[src/rtl/mnist_pkg.sv]
// Shared definitions for the MNIST pixel feeder: frame geometry, digit width
// and the feeder state encoding.
package mnist_pkg;

    localparam int PIXELS_PER_BYTE = 4;
    localparam int FRAME_BYTES     = 16;
    localparam int BYTE_W          = 8;
    localparam int DIGIT_W         = 4;
    localparam int ADDR_W          = $clog2(FRAME_BYTES);
    localparam int WCNT_W          = ADDR_W + 1;

    typedef enum logic [1:0] {
        ST_FILL,
        ST_LAUNCH,
        ST_STREAM,
        ST_WAIT_DONE
    } feeder_state_t;

endpackage

[src/rtl/mnist_pixel_feeder_frame_buffer.sv]
// 16 x 8 register file holding one packed frame: single write port,
// combinational read port. Contents are not reset.
module frame_buffer
    import mnist_pkg::*;
#(
    parameter int DATA_W = BYTE_W,
    parameter int DEPTH  = FRAME_BYTES,
    parameter int AW     = ADDR_W
) (
    input  logic              clk,
    input  logic              wr_en,
    input  logic [AW-1:0]     wr_addr,
    input  logic [DATA_W-1:0] wr_data,
    input  logic [AW-1:0]     rd_addr,
    output logic [DATA_W-1:0] rd_data
);

    logic [DATA_W-1:0] mem [DEPTH];

    always_ff @(posedge clk) begin
        if (wr_en) begin
            mem[wr_addr] <= wr_data;
        end
    end

    assign rd_data = mem[rd_addr];

endmodule

[src/rtl/mnist_pixel_feeder.sv]
// Stages one packed 8x8 frame from the host, launches the core, replays the
// 16 bytes on consecutive cycles, and holds the core's prediction for the host.
module mnist_pixel_feeder
    import mnist_pkg::*;
#(
    parameter int TIMEOUT = 8191
) (
    input  logic               clk,
    input  logic               rst,
    input  logic [BYTE_W-1:0]  in_data,
    input  logic               in_valid,
    input  logic               in_sof,
    output logic               in_ready,
    output logic               core_start,
    output logic [BYTE_W-1:0]  core_pixels,
    input  logic               core_busy,
    input  logic               core_done,
    input  logic [DIGIT_W-1:0] core_prediction,
    output logic               result_valid,
    output logic [DIGIT_W-1:0] result_digit,
    output logic               result_err
);

    localparam int TW = $clog2(TIMEOUT + 1);
    localparam logic [TW-1:0] T_LAST = TW'(TIMEOUT - 1);
    localparam logic [WCNT_W-1:0] W_LAST = WCNT_W'(FRAME_BYTES - 1);
    localparam logic [ADDR_W-1:0] R_LAST = ADDR_W'(FRAME_BYTES - 1);

    feeder_state_t state, state_next;
    logic [WCNT_W-1:0]  wcnt, wcnt_next;
    logic [ADDR_W-1:0]  rcnt, rcnt_next;
    logic [TW-1:0]      tcnt, tcnt_next;
    logic               valid_next, err_next;
    logic [DIGIT_W-1:0] digit_next;

    logic               wr_en;
    logic [ADDR_W-1:0]  wr_addr;
    logic [BYTE_W-1:0]  rd_data;

    frame_buffer #(
        .DATA_W (BYTE_W),
        .DEPTH  (FRAME_BYTES),
        .AW     (ADDR_W)
    ) u_buf (
        .clk     (clk),
        .wr_en   (wr_en),
        .wr_addr (wr_addr),
        .wr_data (in_data),
        .rd_addr (rcnt),
        .rd_data (rd_data)
    );

    always_ff @(posedge clk) begin
        if (rst) begin
            state        <= ST_FILL;
            wcnt         <= '0;
            rcnt         <= '0;
            tcnt         <= '0;
            result_valid <= 1'b0;
            result_err   <= 1'b0;
            result_digit <= '0;
        end else begin
            state        <= state_next;
            wcnt         <= wcnt_next;
            rcnt         <= rcnt_next;
            tcnt         <= tcnt_next;
            result_valid <= valid_next;
            result_err   <= err_next;
            result_digit <= digit_next;
        end
    end

    always_comb begin
        state_next  = state;
        wcnt_next   = wcnt;
        rcnt_next   = rcnt;
        tcnt_next   = tcnt;
        valid_next  = result_valid;
        err_next    = result_err;
        digit_next  = result_digit;
        in_ready    = 1'b0;
        core_start  = 1'b0;
        core_pixels = '0;
        wr_en       = 1'b0;
        wr_addr     = '0;

        unique case (state)
            ST_FILL: begin
                in_ready = 1'b1;
                if (in_valid) begin
                    // A start-of-frame byte always restarts the frame, even
                    // when it lands where the 16th byte would have gone.
                    if (in_sof) begin
                        wr_en      = 1'b1;
                        wr_addr    = '0;
                        wcnt_next  = WCNT_W'(1);
                        valid_next = 1'b0;
                        err_next   = 1'b0;
                    end else if (wcnt != '0) begin
                        wr_en     = 1'b1;
                        wr_addr   = wcnt[ADDR_W-1:0];
                        wcnt_next = wcnt + 1'b1;
                        if (wcnt == W_LAST) begin
                            state_next = ST_LAUNCH;
                        end
                    end
                end
            end

            ST_LAUNCH: begin
                if (!(core_busy && !core_done)) begin
                    core_start = 1'b1;
                    rcnt_next  = '0;
                    state_next = ST_STREAM;
                end
            end

            ST_STREAM: begin
                core_pixels = rd_data;
                rcnt_next   = rcnt + 1'b1;
                if (rcnt == R_LAST) begin
                    tcnt_next  = '0;
                    state_next = ST_WAIT_DONE;
                end
            end

            ST_WAIT_DONE: begin
                // A done in the same cycle as the last timeout tick still counts.
                if (core_done) begin
                    digit_next = core_prediction;
                    valid_next = 1'b1;
                    wcnt_next  = '0;
                    state_next = ST_FILL;
                end else if (tcnt == T_LAST) begin
                    err_next   = 1'b1;
                    valid_next = 1'b0;
                    wcnt_next  = '0;
                    state_next = ST_FILL;
                end else begin
                    tcnt_next = tcnt + 1'b1;
                end
            end

            default: begin
                state_next = ST_FILL;
            end
        endcase
    end

endmodule

[config.mk]
export PLATFORM = asap7
export DESIGN_NAME = mnist_pixel_feeder
export DESIGN_NICKNAME = d
export VERILOG_FILES = /design/src/rtl/mnist_pkg.sv /design/src/rtl/mnist_pixel_feeder_frame_buffer.sv /design/src/rtl/mnist_pixel_feeder.sv
export SDC_FILE = /design/constraint.sdc
export NUM_CORES = 1
export LEC_CHECK = 0
export BUFFER_PORTS_ARGS = -buffer_cell BUFx4_ASAP7_75t_R
export CORE_MARGIN = 0.5
export CORE_UTILIZATION = 46
export CORNER = BC
export CTS_BUF_LIST = BUFx16f_ASAP7_75t_R
export CTS_CLUSTER_DIAMETER = 5
export DETAILED_ROUTE_END_ITERATION = 8
export GPL_TIMING_DRIVEN = 1
export MAX_ROUTING_LAYER = M5
export PLACE_DENSITY = 0.68
export SYNTH_ARGS = -nofsm -noshare
export SYNTH_HDL_FRONTEND = slang
export SYNTH_SLANG_ARGS = --single-unit
[constraint.sdc]
# times in ps, capacitances in fF
create_clock -name clk -period 481 [get_ports clk]
set_input_delay 0 -clock clk [delete_from_list [all_inputs] [get_ports clk]]
set_output_delay 0 -clock clk [all_outputs]
set_load 1 [all_outputs]
[asap7_excerpts/config.mk]
# Excerpt of asap7/config.mk
# A value set with ?= is a default, which the design's own settings replace.
export DONT_USE_CELLS          = *x1p*_ASAP7* *xp*_ASAP7*
export DONT_USE_CELLS          += SDF* ICG*
export PLACE_DENSITY ?= 0.60
export MIN_ROUTING_LAYER       ?= M2
export MIN_CLK_ROUTING_LAYER   ?= M4
export MAX_ROUTING_LAYER       ?= M7
[asap7_excerpts/tech.lef]
# Excerpt of asap7/lef/asap7_tech_1x_201209.lef
LAYER M1
  TYPE ROUTING ;
  DIRECTION VERTICAL ;
  PITCH 0.036 ;
  WIDTH 0.018 ;
END M1
LAYER M2
  TYPE ROUTING ;
  DIRECTION HORIZONTAL ;
  WIDTH 0.018 ;
  PITCH 0.045 0.036 ;
END M2
LAYER M3
  TYPE ROUTING ;
  DIRECTION VERTICAL ;
  PITCH 0.036 ;
  WIDTH 0.018 ;
END M3
LAYER M4
  TYPE ROUTING ;
  DIRECTION HORIZONTAL ;
  PITCH 0.048 ;
  WIDTH 0.024 ;
END M4
LAYER M5
  TYPE ROUTING ;
  DIRECTION VERTICAL ;
  PITCH 0.048 ;
  WIDTH 0.024 ;
END M5
LAYER M6
  TYPE ROUTING ;
  DIRECTION HORIZONTAL ;
  PITCH 0.064 ;
  WIDTH 0.032 ;
END M6
LAYER M7
  TYPE ROUTING ;
  DIRECTION VERTICAL ;
  PITCH 0.064 ;
  WIDTH 0.032 ;
  TYPE ROUTING ;
  DIRECTION VERTICAL ;
END M7
# Excerpt of asap7/lef/asap7sc7p5t_28_R_1x_220121a.lef
SITE asap7sc7p5t
  CLASS CORE ;
  SIZE 0.054 BY 0.270 ;
END asap7sc7p5t
[asap7_excerpts/setRC.tcl]
# Excerpt of asap7/setRC.tcl
# Resistance in kohm and capacitance in fF, per um of wire. Final timing uses extracted values instead.
set_layer_rc -layer M2 -resistance 4.62311E-02 -capacitance 1.84542E-01
set_layer_rc -layer M3 -resistance 3.63251E-02 -capacitance 1.53955E-01
set_layer_rc -layer M4 -resistance 2.03083E-02 -capacitance 1.89434E-01
set_layer_rc -layer M5 -resistance 1.93005E-02 -capacitance 1.71593E-01
set_layer_rc -layer M6 -resistance 1.18619E-02 -capacitance 1.76146E-01
set_layer_rc -layer M7 -resistance 1.25311E-02 -capacitance 1.47030E-01
set_wire_rc -signal -resistance 3.23151E-02 -capacitance 1.73323E-01
set_wire_rc -clock -resistance 5.13971E-02 -capacitance 1.44549E-01
[asap7_excerpts/cells.lib]
/* An excerpt, not the whole library; the values are those that the flow read. Cells: for some kinds
   of gate, the type with the most instances after synthesis (run 1). Some cells of the worst setup
   path after layout (run 1) are included. Some of that path's arcs have their delay table, in full.
   The other tables are samples, cut to their first index points. Units and nominal conditions, the
   same in each file, are given once. Everything else is left out. */
/* asap7/lib/NLDM/asap7sc7p5t_AO_RVT_FF_nldm_211120.lib.gz */
library (asap7sc7p5t_AO_RVT_FF_nldm_211120) {
  delay_model : table_lookup;
  capacitive_load_unit (1,ff);
  leakage_power_unit : "1pW";
  time_unit : "1ps";
  voltage_unit : "1V";
  nom_temperature : 0;
  nom_voltage : 0.77;
  operating_conditions (PVT_0P77V_0C) {
    process : 1;
    temperature : 0;
    voltage : 0.77;
  }
  lu_table_template (delay_template_7x7_x1) {
    variable_1 : input_net_transition;
    variable_2 : total_output_net_capacitance;
  }
  cell (AO21x1_ASAP7_75t_R) {
    area : 0.08748;
    leakage_power () {
      value : 82.0151;
    }
    pin (Y) {
      direction : output;
      function : "(A1 * A2) + (B)";
      timing () {
        related_pin : "A2";
        timing_sense : positive_unate;
        timing_type : combinational;
        cell_rise (delay_template_7x7_x1) {
          index_1 ("5, 10, 20, 40, 80, 160, 320");
          index_2 ("0.72, 1.44, 2.88, 5.76, 11.52, 23.04, 46.08");
          values ( \
            "12.3905, 14.6609, 18.7278, 26.4243, 41.5564, 71.7318, 132", \
            "13.773, 16.0403, 20.1113, 27.8128, 42.9539, 73.1253, 133.401", \
            "15.9433, 18.2661, 22.3658, 30.0145, 45.1426, 75.31, 135.583", \
            "18.6427, 20.9522, 25.113, 32.9493, 48.1292, 78.3025, 138.572", \
            "22.2918, 24.644, 28.7704, 36.5386, 51.8416, 82.3442, 142.557", \
            "26.7957, 29.3292, 33.5759, 41.3537, 56.4963, 86.8103, 147.537", \
            "31.6977, 34.6586, 39.2014, 47.1008, 62.3716, 92.7601, 153.257" \
          );
        }
      }
    }
    pin (A1) {
      direction : input;
      capacitance : 0.620008;
    }
    pin (A2) {
      direction : input;
      capacitance : 0.634173;
    }
    pin (B) {
      direction : input;
      capacitance : 0.634463;
    }
  }
}
/* asap7/lib/NLDM/asap7sc7p5t_INVBUF_RVT_FF_nldm_220122.lib.gz */
library (asap7sc7p5t_INVBUF_RVT_FF_nldm_211120) {
  lu_table_template (delay_template_7x7_x1) {
    variable_1 : input_net_transition;
    variable_2 : total_output_net_capacitance;
  }
  cell (BUFx4_ASAP7_75t_R) {
    area : 0.10206;
    pin (Y) {
      direction : output;
      function : "A";
      timing () {
        related_pin : "A";
        timing_sense : positive_unate;
        timing_type : combinational;
        cell_fall (delay_template_7x7_x1) {
          index_1 ("5, 10, 20, 40, 80, 160, 320");
          index_2 ("2.88, 5.76, 11.52, 23.04, 46.08, 92.16, 184.32");
          values ( \
            "18.9473, 21.5124, 25.7711, 33.1743, 46.9534, 73.9535, 127.789", \
            "20.4529, 23.065, 27.3391, 34.754, 48.5328, 75.5265, 129.343", \
            "23.9217, 26.5185, 30.7907, 38.1769, 51.9492, 78.9506, 132.736", \
            "30.1347, 32.7855, 37.0947, 44.4477, 58.1987, 85.1778, 138.958", \
            "38.9961, 41.8456, 46.309, 53.9355, 67.826, 94.7909, 148.461", \
            "51.3636, 54.4924, 59.4302, 67.4496, 81.4959, 108.576, 162.229", \
            "68.7158, 72.2414, 77.7109, 86.2596, 100.606, 127.462, 180.908" \
          );
        }
      }
    }
    pin (A) {
      direction : input;
      capacitance : 0.581966;
    }
  }
}
/* asap7/lib/NLDM/asap7sc7p5t_OA_RVT_FF_nldm_211120.lib.gz */
library (asap7sc7p5t_OA_RVT_FF_nldm_211120) {
  power_lut_template (power_template_7x7_x1) {
    variable_1 : input_transition_time;
    variable_2 : total_output_net_capacitance;
  }
  cell (OA21x2_ASAP7_75t_R) {
    area : 0.10206;
    leakage_power () {
      value : 118.393;
    }
    pin (Y) {
      direction : output;
      function : "(A1 * B) + (A2 * B)";
      internal_power () {
        related_pin : "B";
        when : "(!A1 * A2)";
        rise_power (power_template_7x7_x1) {
          index_1 ("5, 10, 20");
          index_2 ("1.44, 2.88");
          values ( \
            "0.2211, 0.231332", \
            "0.215092, 0.224645", \
            "0.210249, 0.217085" \
          );
        }
      }
    }
    pin (A1) {
      direction : input;
      capacitance : 0.618357;
    }
    pin (A2) {
      direction : input;
      capacitance : 0.64849;
    }
    pin (B) {
      direction : input;
      capacitance : 0.636321;
    }
  }
}
/* asap7/lib/NLDM/asap7sc7p5t_SIMPLE_RVT_FF_nldm_211120.lib.gz */
library (asap7sc7p5t_SIMPLE_RVT_FF_nldm_250407) {
  cell (NAND2x1_ASAP7_75t_R) {
    area : 0.08748;
    cell_leakage_power : 73.0228;
    leakage_power () {
      value : 73.0228;
    }
    pin (Y) {
      direction : output;
      function : "(!A) + (!B)";
    }
    pin (A) {
      direction : input;
      capacitance : 1.07898;
    }
    pin (B) {
      direction : input;
      capacitance : 1.08055;
    }
  }
}
/* asap7/lib/NLDM/asap7sc7p5t_SEQ_RVT_FF_nldm_220123.lib */
library (asap7sc7p5t_SEQ_RVT_FF_nldm_220123) {
  lu_table_template (delay_template_7x7) {
    variable_1 : input_net_transition;
    variable_2 : total_output_net_capacitance;
  }
  power_lut_template (passive_power_template_7x1) {
    variable_1 : input_transition_time;
  }
  cell (DFFHQNx1_ASAP7_75t_R) {
    area : 0.2916;
    leakage_power () {
      value : 150.698;
    }
    pin (QN) {
      direction : output;
      function : "IQN";
    }
    pin (CLK) {
      direction : input;
      capacitance : 0.52201;
      internal_power () {
        when : "(!D * !QN)";
        fall_power (passive_power_template_7x1) {
          index_1 ("5, 10, 20");
          values ( \
            "0.729938, 0.724046, 0.718802" \
          );
        }
      }
    }
    pin (D) {
      direction : input;
      capacitance : 0.62135;
    }
    ff (IQN,IQNN) {
      clocked_on : "CLK";
      next_state : "!D";
    }
  }
  cell (DFFHQNx2_ASAP7_75t_R) {
    area : 0.30618;
    pin (QN) {
      direction : output;
      function : "IQN";
      timing () {
        related_pin : "CLK";
        timing_sense : non_unate;
        timing_type : rising_edge;
        cell_fall (delay_template_7x7) {
          index_1 ("5, 10, 20, 40, 80, 160, 320");
          index_2 ("1.44, 2.88, 5.76, 11.52, 23.04, 46.08, 92.16");
          values ( \
            "39.9083, 43.9944, 50.5164, 60.307, 76.102, 104.324, 158.391", \
            "41.4538, 45.5373, 52.0612, 61.8517, 77.669, 105.848, 159.919", \
            "44.188, 48.2708, 54.794, 64.5851, 80.403, 108.583, 162.654", \
            "48.1432, 52.2227, 58.7419, 68.5314, 84.3531, 112.534, 166.609", \
            "53.3144, 57.3981, 63.9267, 73.7042, 89.5405, 117.754, 171.809", \
            "59.9845, 64.0592, 70.5744, 80.354, 96.1821, 124.364, 178.501", \
            "68.22, 72.2877, 78.7983, 88.5969, 104.403, 132.608, 186.727" \
          );
        }
      }
    }
    pin (CLK) {
      direction : input;
      capacitance : 0.521959;
    }
    pin (D) {
      direction : input;
      capacitance : 0.621553;
    }
    ff (IQN,IQNN) {
      clocked_on : "CLK";
      next_state : "!D";
    }
  }
}
# ---- Word-level counts from Yosys, hierarchy flattened
# Memories as Yosys holds them, arrays and structs flattened. A register that Yosys moved wholly into a read port is not among the register bits.
# Index checks and enable logic that the tools add are counted.
dict set report classes {
  n_addsub 3
  n_eq_ne 18
  mux 45
  reduce_logical 14
}
# op count
set ops {}
lappend ops {{2-to-1 mux 13 bit} 3}
lappend ops {{2-to-1 mux 4 bit} 7}
lappend ops {{case mux 13 bit (2 select lines)} 1}
lappend ops {{2-to-1 mux 5 bit} 5}
lappend ops {{!= test 2 bit (second input constant)} 10}
lappend ops {{2-to-1 mux 2 bit} 8}
lappend ops {{2-to-1 mux 1 bit} 15}
lappend ops {{adder 13 x 1 -> 13 bit (second input constant)} 1}
lappend ops {{== test 13 bit (second input constant)} 1}
lappend ops {{AND reduction 4 bit} 3}
lappend ops {{case mux 5 bit (2 select lines)} 1}
lappend ops {{2-to-1 mux 8 bit} 1}
lappend ops {{case mux 2 bit (4 select lines)} 1}
lappend ops {{case mux 4 bit (2 select lines)} 1}
lappend ops {{AND reduction 7 bit} 1}
lappend ops {{!= test 3 bit (second input constant)} 2}
lappend ops {{nonzero test 2 bit} 3}
lappend ops {{adder 5 x 1 -> 5 bit (second input constant)} 1}
lappend ops {{== test 5 x 4 -> 1 bit (second input constant)} 1}
lappend ops {{AND reduction 5 bit} 1}
lappend ops {{nonzero test 5 bit} 1}
lappend ops {{adder 4 x 1 -> 4 bit (second input constant)} 1}
lappend ops {{== test 2 bit (second input constant)} 2}
lappend ops {{== test 4 bit (second input constant)} 1}
lappend ops {{6 further kinds} 8}
dict set report totals {
  regBits 30
  ramBits 128
  input_bits 18
  out_inout_bits 16
  wordCells 88
  mem_count 1
}
# memory depth width rd rd_clocked_by_memory_dff write_ports line_no
set memory_table {}
lappend memory_table {u_buf.mem 16 8 1 1 1 mnist_pixel_feeder_frame_buffer.sv:18} ;# logic [DATA_W-1:0] mem [DEPTH];

# ---- Longest topological paths before layout
# Gate-level depths: netlist (run 1).
dict set report depth {
  depth_word 7
  mapped_depth 8
  ltp_nobuf 5
}

# ---- Hierarchy
# A second synthesis (run 1) with hierarchy kept.
dict set report unflattened {
  cells_unflattened 903
  hier_area_um2 115.634
}
# mod n_inst cells_per_inst area_each_um2 seq_area_each_um2
set modules_own_cells {}
lappend modules_own_cells {frame_buffer 1 694 90.250 37.325}
lappend modules_own_cells {mnist_pixel_feeder 1 209 25.384 8.748}

# ---- Worst setup path before layout (run 1)
# No wires, ideal clock.
dict set report synth_path {
  kind {reg-to-reg}
  start {register state[0]}
  end {memory u_buf.mem[7][6] (netlist bit)}
  setup_ps 15.1
  t_arrival_ps 193.8
  t_required_ps 465.9
  path_slack_ps 272.1
  stages_incl_launch_ff 8
  n_path_buf 2
  synth_period_minus_slack_ps 208.9
  path_cell_list {DFFHQNx1 > AND3x1 > NAND2x1 > OR5x1 > BUFx2 > BUFx3 > NAND2x1 > OA21x2}
}
dict set report synth_via {
  elab_chain_len 4
  elab_cells_between_ends 5
  cone_classes {mux: 4; reduce/logical: 1}
}
# element line_no
set synth_rtl {}
lappend synth_rtl {{start, declared} mnist_pixel_feeder.sv:29} ;# feeder_state_t state, state_next;
lappend synth_rtl {{start signal, assigned} mnist_pixel_feeder.sv:63} ;# state <= state_next;
lappend synth_rtl {{zero test 2 bit *} mnist_pixel_feeder.sv:87} ;# unique case (state)
lappend synth_rtl {{2-to-1 mux 1 bit} mnist_pixel_feeder.sv:87}
lappend synth_rtl {{2-to-1 mux 1 bit} mnist_pixel_feeder_frame_buffer.sv:21} ;# if (wr_en) begin
lappend synth_rtl {{2-to-1 mux 1 bit (implied by the code)} mnist_pixel_feeder_frame_buffer.sv:22} ;# mem[wr_addr] <= wr_data;
lappend synth_rtl {{end, declared} mnist_pixel_feeder_frame_buffer.sv:18}
# Mark *: on every way between the ends. The rest lies on a longest branch, timed or not.

# ---- Cells and area after synthesis (run 1), for the excerpt's cell types
# lib_cell count total_area_um2
set synth_cells_by_type {}
lappend synth_cells_by_type {DFFHQNx1 162 47.239}
lappend synth_cells_by_type {NAND2x1 141 12.335}
lappend synth_cells_by_type {OA21x2 133 13.574}
lappend synth_cells_by_type {AO21x1 82 7.173}
lappend synth_cells_by_type {{types not in the excerpt (33)} 368 33.724}
lappend synth_cells_by_type {total 886 114.045}

# ---- Slew, load and delay along the final worst setup path (run 1)
# Extracted parasitics: loads include the wires, and delays are computed at the effective capacitance, not at the whole load.
dict set report layout_launch {
  kind {reg-to-output}
  launch_clk_at_ps 47.1
}
# lib_cell pins edge_in_out wire_delay_in_ps input_transition_ps fanout load_cap_fF cell_delay_ps
set layout_arcs {}
lappend layout_arcs {DFFHQNx2 CLK->QN rise->fall 0.0 10.5 43 33.79 86.2}
lappend layout_arcs {INVx1 A->Y fall->rise 6.5 107.5 42 35.27 124.5}
lappend layout_arcs {AO21x1 A2->Y rise->rise 13.2 238.2 1 0.73 29.2}
lappend layout_arcs {OA21x2 A2->Y rise->rise 0.1 11.9 1 1.40 17.0}
lappend layout_arcs {OAI21x1 B->Y rise->fall 0.1 10.8 1 0.58 7.6}
lappend layout_arcs {AO33x2 B2->Y fall->fall 0.0 26.7 1 1.15 34.1}
lappend layout_arcs {BUFx4 A->Y fall->fall 0.2 10.7 1 1.11 19.1}
dict set report layout_path_end {
  t_arrival_ps 384.9
  t_required_ps 481.0
  path_slack_ps 96.1
}

==> out/metrics.yaml, run 1 <==
status:
  status: "finished, final reports clean"
power_and_ir_drop:
  max-vdd-ir-drop_mv: 5.68
  p_clk_share_pct: 40.8
  p_leak_nw: 88.4
  switching_share_pct: 28.0
  internal_power_w: 0.00116
  p_sw_w: 0.000449
  power_density_nw_per_um2: 12700
  seqPwrFrac_pct: 40.0
  total_power_w: 0.00161
  p_comb_share_pct: 19.3
synth:
  synth.area.top_cells: "DFFHQNx1, OA21x2, NAND2x1, AO21x1, BUFx2"
  yosysUniqueCellTypes: 37
  ys_warn_count: 1
  ys_ff_latch: 162
  ys_seq_area_share_pct: 41.4
  synth_top_area_share_pct: 41.4
  syn_area_um2: 114
  synth_flop_cell: "DFFHQNx1"
  synth_area_per_cell_um2: 0.129
  synth_cells: 886
  async_reset_ff_share_pct: 0
  syn-num-nets: 904
  synth_area_leader_cell: "DFFHQNx1"
flow_run:
  maxCapViolations: 0
route:
  highest_layer: "M5"
  drtAntennaViolNets: 0
  m2_length_um: 1050
  drc: 0
  drt_iter0_markers: 168
  dr_wl_m4_um: 151
  wl_per_cell_um: 2.25
  first_pass_iters: 4
  routed_wl_um: 2340
  wl_m3_um: 1120
  vias_per_cell: 7.42
  num_vias: 7699
worst_setup_path:
  cp.arrival_ps: 385
  required_ps: 481
  critPathLaunchType: "flop"
  crit_path_end_kind: "output pin"
  crit_fanout: 43
  critical_path_class: "reg -> out"
final_layout:
  register_area_um2: 47.3
  nFillCells: 1183
  fin_cells: 1038
  syn_to_final_growth_pct: 11.0
  nets: 927
  multi_input_area_um2: 58.7
  drive_above_1_share_pct: 37.7
  final_area_um2: 127
  n_antenna_cell: 0
sta:
  finalSetupViolCount: 0
  fmax_ghz: 2.60
  max-slew-margin-rel_pct: 25.5
  drv_slew: 0
  skew_ps: 7.26
  worst_pin_slew_ps: 238
  rsz0062_at_grt: "no"
  hold_violations: 0
  final.setup.tns_ps: 0
  period_minus_slack_ps: 385
  finalCritPeriodShare_pct: 80.0
floorplan:
  fp.dieW_um: 16.7
  boundaryPins: 34
  die_h_um: 16.7
  start_util_pct: 46.5
  rows: 58
  dieArea_um2: 280
  coreArea_um2: 245
clocking:
  root_buffer: "BUFx16f"
  clkSinkCount: 162
  postCtsSetupBuffers: 0
  cts_buffers: 17
  clk_pin_slew_ps: 11
  cts_tree: "built"
  clk_latency_ps: 50
  clockBufferDepth: 2
  cts_max_level: 4
grt:
  grt_max_degree: 46
  grt_pass1_wl_um: 3600
  track_usage_pct: 13.2
  first_global_vias: 6752
  overflow: 0
placement:
  dp_cells: 963
  placed_area_um2: 115
  gp_congestion: 0.614
  hpwl_um: 1420
  io_buffers: 33
min_path:
  hold_path.class: "in -> reg"
## critical path: stages, from the launching register on
cell      delay (ps)
DFFHQNx2          86
INVx1            124
AO21x1            29
OA21x2            17
OAI21x1            8
AO33x2            34
BUFx4             19
## synth_stat cells (2+ instances only)
master,number
OR3x1,27
AO33x2,4
AND2x2,48
OA21x2,133
BUFx2,61
AND3x1,17
BUFx3,5
OR4x1,11
DFFHQNx1,162
OR3x2,2
AO21x1,82
NOR2x1,27
OR5x1,3
NAND2x1,141
AO32x1,5
AOI21x1,13
AND4x1,2
OA211x2,33
OAI21x1,34
BUFx6f,4
OR2x2,6
XOR2x2,2
OR2x4,3
BUFx4f,3
INVx1,46
## cell usage in the layout, fill, tap and decap left out, types with 6 or more instances in the layout
| master | count |
|---|---|
| AND2x2 | 48 |
| AND3x1 | 17 |
| AO21x1 | 82 |
| AOI21x1 | 13 |
| BUFx16f | 20 |
| BUFx2 | 43 |
| BUFx4 | 33 |
| DFFHQNx1 | 161 |
| INVx1 | 46 |
| NAND2x1 | 141 |
| NOR2x1 | 27 |
| OA211x2 | 33 |
| OA21x2 | 133 |
| OAI21x1 | 34 |
| OR2x2 | 6 |
| OR3x1 | 27 |
| OR4x1 | 11 |
## registers in the layout, indices dropped and copies added, names as in the netlist, named ones only
| register | cells |
|---|---|
| u_buf.mem | 128 |
| tcnt | 13 |
| wcnt | 5 |
| rcnt | 4 |
| result_digit | 4 |
| state | 2 |
| result_err | 1 |
| result_valid | 1 |
## layout make-up
type | count | share of cell area (%)
multi-input combinational | 603 | 46.4
timing repair buffer | 79 | 5.34
sequential | 162 | 37.3
clock buffer | 20 | 5.07
inverter | 46 | 1.59
clock inverter | 12 | 1.65
tap | 116 | 2.67
## power by group through the flow
stage	sequential, W	combinational (W)	clock [W]
6_report	0.000642	0.000310	0.000655
5_1_grt	0.000645	0.000323	0.000674
4_1_cts	0.000643	0.000310	0.000657
3_5_place_dp	0.000659	0.000300	0
3_3_place_gp	0.000659	0.000299	0
2_1_floorplan	0.000636	0.000290	0
## final timing paths
path,from,end,slack [ps],cells after the start
setup / recovery,flop,core_pixels[0],96,6
setup reg to reg,state[1],u_buf.mem[6][1],217,5
hold / removal,rst,wcnt[0],2,5
hold reg to reg,tcnt[8],tcnt[8],37,1
## routing by layer
layer	GRT usage, %	vias to the layer above
M1	-	3052
M2	25.9	4297
M3	20.0	319
M4	2.21	31
M5	1.57	0
M6	-	0
M7	-	-
## stage by stage
stage	utilization, %	hold slack, ps	worst slack [ps]
CTS	51.6	0.415	103
detailed placement	46.9	24.6	153
global placement	46.9	24.6	154
global route	51.6	1.62	82.6
floorplan	-	3.58	272
finish	51.6	2.06	96.1
## cells by family after synthesis
| kind of cell | count (synthesis) | synth area share, % |
|---|---|---|
| AOI/OAI and AO/OA | 309 | 28.2 |
| and+or+nand+nor | 292 | 23.0 |
| DFF | 162 | 41.4 |
| buffers and inverters | 121 | 7.12 |
| xor gates and xnor gates | 2 | 0.281 |
## timing repair
action / 4_1_cts / 5_1_grt
endpoints found under the hold margin: 148 / 0
setup endpoints to repair: 0 / 0
hold buffers: 43 / 0
gates resized for setup: 0 / 0
No activity file was read; power rests on OpenSTA's default activity.
==> run 2, diff against run 1 <==
--- a/config.mk
+++ b/config.mk
@@ -5,6 +5,7 @@
 export SDC_FILE = /design/constraint.sdc
 export NUM_CORES = 1
 export LEC_CHECK = 0
+export ABC_AREA = 1
 export BUFFER_PORTS_ARGS = -buffer_cell BUFx4_ASAP7_75t_R
 export CORE_MARGIN = 0.5
 export CORE_UTILIZATION = 46
==> constraint.sdc (replaced) <==
# times in ps, capacitances in fF
create_clock -name clk -period 371 [get_ports clk]
set_input_delay 0 -clock clk [delete_from_list [all_inputs] [get_ports clk]]
set_output_delay 0 -clock clk [all_outputs]
set_load 1 [all_outputs]
==> run 2 against run 1 <==
Effect of this change: via count rose by 6.1%; clock power rose by 20%; non-clock buffer count grew 2; synthesized cell count grew 12%; design area grew 9.0%; clock skew increased by 0.75 ps; register-to-register slack got worse by 120 ps; final cell count is 12% higher; utilization up 0.27 points; wire length rose by 4.8%; die area increased by 9.3%.
==> out/metrics.yaml, run 2 <==
grt:
  grt_max_degree: 53  # +15%
  first_global_vias: 7513  # +11%
  track_usage_pct: 13.0  # -0.25 points
  grt_pass1_wl_um: 3840  # +6.6%
  overflow: 0  # unchanged
route:
  drc: 0  # unchanged
  m2_length_um: 1040  # -1.1%
  num_vias: 8167  # +6.1%
  wl_per_cell_um: 2.11  # -6.4%
  vias_per_cell: 7.02  # -5.3%
  routed_wl_um: 2450  # +4.8%
  drtAntennaViolNets: 0  # unchanged
  first_pass_iters: 4  # unchanged
  drt_iter0_markers: 119  # -29%
  dr_wl_m4_um: 134  # -11%
  wl_m3_um: 1260  # +13%
worst_setup_path:
  r2r_end: "tcnt[2]"
  regToRegStartpoint: "state[0]"
  critical_path_class: "reg -> out"
  reg2reg_depth: 8  # +3
  crit_path_end_kind: "output pin"
  critPathLaunchType: "flop"
  r2r_setup_slack_ps: 96  # -122 ps
  cp.arrival_ps: 291  # -93 ps
  crit_fanout: 20  # -53%
  required_ps: 371  # -110 ps
synth:
  synth_common_cells: "NAND2x1, DFFHQNx1, OA21x2"
  yosys.cell_count.top_type: "NAND2x1"
  ys_seq_area_share_pct: 37.7  # -3.7 points
  synth.area.top_cells: "DFFHQNx1, NAND2x1, OA21x2, OAI21x1, AO21x1"
  ys_warn_count: 1  # unchanged
  synth_top_area_share_pct: 37.7  # -3.7 points
  synth_flop_cell: "DFFHQNx1"
  synth_area_per_cell_um2: 0.126  # -2.2%
  ys_ff_latch: 162  # unchanged
  synth_cells: 995  # +12%
  synth_area_leader_cell: "DFFHQNx1"
  yosysUniqueCellTypes: 34  # -8.1%
  syn-num-nets: 1013  # +12%
  syn_area_um2: 125  # +9.9%
  async_reset_ff_share_pct: 0  # unchanged
sta:
  drv_slew: 0  # unchanged
  period_minus_slack_ps: 291
  final.setup.tns_ps: 0  # unchanged
  finalSetupViolCount: 0  # unchanged
  fmax_ghz: 3.43
  worst_pin_slew_ps: 192  # -46.3 ps
  max-slew-margin-rel_pct: 40.0  # +14 points
  hold_violations: 0  # unchanged
  rsz0062_at_grt: "no"
  skew_ps: 8.01  # +0.751 ps
  finalCritPeriodShare_pct: 78.6
floorplan:
  rows: 60  # +3.4%
  start_util_pct: 47.1  # +0.61 points
  dieArea_um2: 306  # +9.3%
  fp.dieW_um: 17.5  # +4.5%
  boundaryPins: 34  # unchanged
  coreArea_um2: 266  # +8.4%
  die_h_um: 17.5  # +4.5%
clocking:
  clockBufferDepth: 2  # unchanged
  cts_resized: 0  # unchanged
  clk_pin_slew_ps: 11  # about the same
  root_buffer: "BUFx16f"
  cts_tree: "built"
  postCtsSetupBuffers: 0  # unchanged
  cts_max_level: 4  # unchanged
  clk_latency_ps: 50  # about the same
  hold_buffers: 39  # -9.3%
  cts_buffers: 17  # unchanged
  clkSinkCount: 162  # unchanged
placement:
  gp_congestion: 0.591  # -3.8%
  io_buffers: 33  # unchanged
  hpwl_um: 1550  # +9.2%
  placed_area_um2: 127  # +11%
power_and_ir_drop:
  p_comb_share_pct: 7.4  # -12 points
  p_leak_nw: 92.9  # +5.1%
  internal_power_w: 0.00120  # +4.0%
  seqPwrFrac_pct: 44.3  # +4.3 points
  switching_share_pct: 25.8  # -2.2 points
  p_sw_w: 0.000418  # -6.9%
  max-vdd-ir-drop_mv: 6.53  # +15%
  power_density_nw_per_um2: 11800  # -7.4%
  p_clk_share_pct: 48.4  # +7.6 points
final_layout:
  top_register: "u_buf.mem"
  final_common_cell: "NAND2x1"
  drive_above_1_share_pct: 29.1  # -8.7 points
  layout_common_cells: "NAND2x1, DFFHQNx1, OA21x2"
  n_antenna_cell: 0  # unchanged
  nets: 1048  # +13%
  reg_top3: "u_buf.mem (128), tcnt (13), wcnt (5)"
  syn_to_final_growth_pct: 10.1
  register_area_um2: 47.2  # about the same
  multi_input_area_um2: 68.0  # +16%
  nFillCells: 1348  # +14%
  largest_reg_flops: 128  # unchanged
  utilization_pct: 51.9  # +0.27 points
  final_area_um2: 138  # +9.0%
min_path:
  hold_path.class: "in -> reg"
  min_from: "in_data[2]"
  whs_path_depth: 5  # unchanged
  holdPathEnd: "u_buf.mem[13][2]"
flow_run:
  maxCapViolations: 0  # unchanged
status:
  status: "finished, final reports clean"
[run 2: changes by cell type in the layout (fill, tap and decap cells not counted), sizes merged, moves of 25 or more]
cell	change
OR3	-29
OAI21	+50
AND2	-25
INV	+51
NAND2	+44
AOI21	+42
OA211	-30
[run 2: power by group through the flow]
stage,Clock [W],Combinational [W],Sequential (W)
global placement,0,0.000109,0.000739
detailed placement,0,0.000109,0.000739
global route,0.000808,0.000125,0.000720
floorplan,0,0.0000952,0.000738
CTS,0.000788,0.000120,0.000719
finish,0.000785,0.000120,0.000719
[run 2: metal layers]
layer  share of wire [%]  GRT usage (%)
M7                     0              -
M6                     0              -
M5                  0.82           1.35
M4                   5.5           2.30
M3                    51           21.2
M2                    42           23.6
[run 2: cell type report]
class	count	area share, %
multi-input combinational	673	49.2
sequential	162	34.2
timing repair buffer	81	5.07
clock buffer	17	3.95
inverter	95	3.13
tap	120	2.54
clock inverter	15	1.85
[run 2: worst max-delay path, stage by stage, from the launching register on]
cell and delay [ps]:
DFFHQNx1 97, INVx1 52, OA21x2 26, AOI21x1 10, OAI21x1 13, AOI21x1 13
BUFx4 24
[run 2: kinds of logic (layout without fill, tap and decap cells)]
logic type / after synthesis / after routing / share of synthesized area (%)
AO/OA/AOI/OAI: 387 / 387 / 32.4
XOR/XNOR: 4 / 4 / 0.512
buffers and inverters: 160 / 208 / 8.06
flip-flops: 162 / 162 / 37.7
AND/OR/NAND/NOR: 282 / 282 / 21.4
[run 2: worst max-delay path by stage]
| stage | startpoint | to | slack, ps |
|---|---|---|---|
| 6_report | flop | core_pixels[1] | 80 |
| 5_1_grt | flop | core_pixels[1] | 71 |
| 4_1_cts | flop | core_pixels[1] | 83 |
| 3_5_place_dp | state[0] | tcnt[2] | 102 |
| 3_3_place_gp | state[0] | tcnt[3] | 104 |
| 2_1_floorplan | state[1] | u_buf.mem[11][1] | 153 |
[run 2: per-stage QoR]
| stage | setup WS [ps] | hold WS, ps | total power [W] | std cells |
|---|---|---|---|---|
| 2_1_floorplan | 153 | 2.96 | 0.000833 | 995 |
| 3_3_place_gp | 104 | 31.4 | 0.000848 | 1092 |
| 3_5_place_dp | 102 | 31.7 | 0.000849 | 1092 |
| 4_1_cts | 83.0 | 1.84 | 0.00163 | 1163 |
| 5_1_grt | 70.5 | 3.35 | 0.00165 | 1163 |
| 6_report | 79.5 | 3.99 | 0.00162 | 1163 |
==> run 3, diff against run 2 <==
--- a/config.mk
+++ b/config.mk
@@ -15,7 +15,7 @@
 export DETAILED_ROUTE_END_ITERATION = 8
 export GPL_TIMING_DRIVEN = 1
 export MAX_ROUTING_LAYER = M5
-export PLACE_DENSITY = 0.68
+export PLACE_DENSITY = 0.71
 export SYNTH_ARGS = -nofsm -noshare
 export SYNTH_HDL_FRONTEND = slang
 export SYNTH_SLANG_ARGS = --single-unit
==> constraint.sdc (replaced) <==
# times in ps, capacitances in fF
create_clock -name clk -period 240 [get_ports clk]
set_input_delay 0 -clock clk [delete_from_list [all_inputs] [get_ports clk]]
set_output_delay 0 -clock clk [all_outputs]
set_load 1 [all_outputs]
==> run 3 against run 2 <==
Effect of this change: global-route usage is 0.18 points higher; sequential power grew 54%; via count is 3.3% higher; die area stayed put; sequential share of layout area fell by 0.60 points; non-clock buffer count increased by 22; setup slack worse by 79 ps; combinational power increased by 57%; final cell count is 2.0% higher; first-iteration DRC count is 10% higher.
==> out/metrics.yaml, run 3 (synthesis results as in run 2) <==
route:
  wl_per_cell_um: 2.11  # about the same
  first_pass_iters: 4  # unchanged
  num_vias: 8436  # +3.3%
  dr_wl_m4_um: 165  # +23%
  vias_per_cell: 7.11  # +1.3%
  drt_iter0_markers: 131  # +10%
  drtAntennaViolNets: 0  # unchanged
  routed_wl_um: 2500  # +2.0%
  m2_length_um: 1030  # -0.58%
  drc: 0  # unchanged
  wl_m3_um: 1280  # +1.6%
placement:
  gp_congestion: 0.621  # +5.0%
  hpwl_um: 1600  # +2.8%
  detailedPlace.worstSlack_ps: -1.74  # -104 ps
  dp_cells: 1107  # +1.4%
  io_buffers: 33  # unchanged
final_layout:
  utilization_pct: 52.9  # +0.96 points
  drive_above_1_share_pct: 31.1  # +2.0 points
  nets: 1071  # +2.2%
  top_register: "u_buf.mem"
  largest_reg_flops: 128  # unchanged
  syn_to_final_growth_pct: 12.2
  fin_cells: 1186  # +2.0%
  layout_common_cells: "NAND2x1, DFFHQNx1, OA21x2"
  n_antenna_cell: 0  # unchanged
  nFillCells: 1295  # -3.9%
  final_common_cell: "NAND2x1"
  reg_top3: "u_buf.mem (128), tcnt (13), wcnt (5)"
sta:
  rsz0062_at_grt: "yes"
  setup_slack_ps: 0.323  # -79.2 ps
  worst_pin_slew_ps: 100  # -91.7 ps
  final.setup.tns_ps: 0  # unchanged
  fmax_ghz: 4.17
  skew_ps: 6.10  # -1.90 ps
  period_minus_slack_ps: 240
  max-slew-margin-rel_pct: 68.6  # +29 points
  hold_violations: 0  # unchanged
  finalCritPeriodShare_pct: 99.9
  drv_slew: 0  # unchanged
  finalSetupViolCount: 0  # unchanged
floorplan:
  boundaryPins: 34  # unchanged
  start_util_pct: 47.1  # unchanged
  coreArea_um2: 266  # unchanged
  die_h_um: 17.5  # unchanged
  dieArea_um2: 306  # unchanged
  rows: 60  # unchanged
  fp.dieW_um: 17.5  # unchanged
clocking:
  cts_max_level: 4  # unchanged
  clk_latency_ps: 47  # -3 ps
  clkSinkCount: 162  # unchanged
  cts_buffers: 17  # unchanged
  clk_pin_slew_ps: 10  # about the same
  root_buffer: "BUFx16f"
  cts_tree: "built"
  clockBufferDepth: 2  # unchanged
power_and_ir_drop:
  p_leak_nw: 97.9  # +5.4%
  max-vdd-ir-drop_mv: 11.0  # +68%
  power_density_nw_per_um2: 18500  # +57%
  total_power_w: 0.00260  # +60%
flow_run:
  maxCapViolations: 0  # unchanged
worst_setup_path:
  crit_path_end_kind: "output pin"
  critPathLaunchType: "flop"
  required_ps: 240  # -131 ps
  crit_fanout: 52  # +160%
  reg2reg_depth: 8  # unchanged
  cp.arrival_ps: 240  # -52 ps
  critical_path_class: "reg -> out"
min_path:
  hold_path.class: "in -> reg"
  whs_path_depth: 5  # unchanged
grt:
  grt_pass1_wl_um: 3910  # +1.8%
  overflow: 0  # unchanged
  grt_max_degree: 53  # unchanged
  first_global_vias: 7743  # +3.1%
  track_usage_pct: 13.2  # +0.18 points
status:
  status: "finished, final reports clean"
-- run 3: cell count changes in the layout (fill, tap and decap cells not counted), sizes merged --
| cell | change |
|---|---|
| CKINVDC | -4 |
| INV | +2 |
| BUF | +25 |
-- run 3: worst paths after layout --
path / startpoint / end / slack (ps)
max: flop / core_pixels[6] / 0.3
min: rst / rcnt[3] / 4
max reg2reg: state[0] / u_buf.mem[7][3] / 7
min reg2reg: u_buf.mem[1][3] / u_buf.mem[1][3] / 35
-- run 3: power breakdown --
| group | internal, W | total (W) | leakage (nW) | switching, W |
|---|---|---|---|---|
| Clock | 0.000791 | 0.00130 | 7.39 | 0.000504 |
| Combinational | 0.0000865 | 0.000188 | 67.7 | 0.000101 |
| Sequential | 0.00108 | 0.00111 | 22.8 | 0.0000279 |
-- run 3: per-layer routing --
metal  GRT usage [%]  share of wire (%)  up-vias
M2              24.3                 41     4692
M3              21.2                 51      330
M4              2.08                6.6       26
M6                 -                  0        0
M7                 -                  0        -
M1                 -                  -     3388
M5              1.43               0.96        0
-- run 3: area by class of cell --
type | instances | area (µm²) | share of cell area, %
Timing Repair Buffer | 103 | 9.61 | 6.84
Sequential cell | 162 | 47.3 | 33.6
Timing Repair inverter | 1 | 0.0437 | 0.0311
Tap cell | 120 | 3.50 | 2.49
Clock buffer | 20 | 6.42 | 4.56
Clock inverter | 12 | 1.34 | 0.954
Multi-Input combinational cell | 673 | 68.0 | 48.4
Inverter | 95 | 4.37 | 3.11
-- run 3: repair_timing --
action / in CTS / in global routing
gates cloned: 0 / 1
setup endpoints to repair: 10 / 30
gates resized for setup: 8 / 11
setup buffers: 0 / 6
endpoints found under the hold margin: 151 / 0
pin swaps: 0 / 1
hold buffers: 40 / 0
-- run 3: critical path: stages, from the launching register on --
cell,delay [ps]
DFFHQNx2,52
BUFx12f,24
AND2x2,26
OA21x2,18
AOI21x1,11
OAI21x1,12
AOI21x1,11
BUFx4,21
-- run 3: per-stage QoR --
step                      area, µm²  hold WS, ps
after floorplan                 125         2.96
after global placement          129         31.3
after detailed placement        129         31.7
after CTS                       140         2.02
after global routing            141         2.85
final                           141         4.18
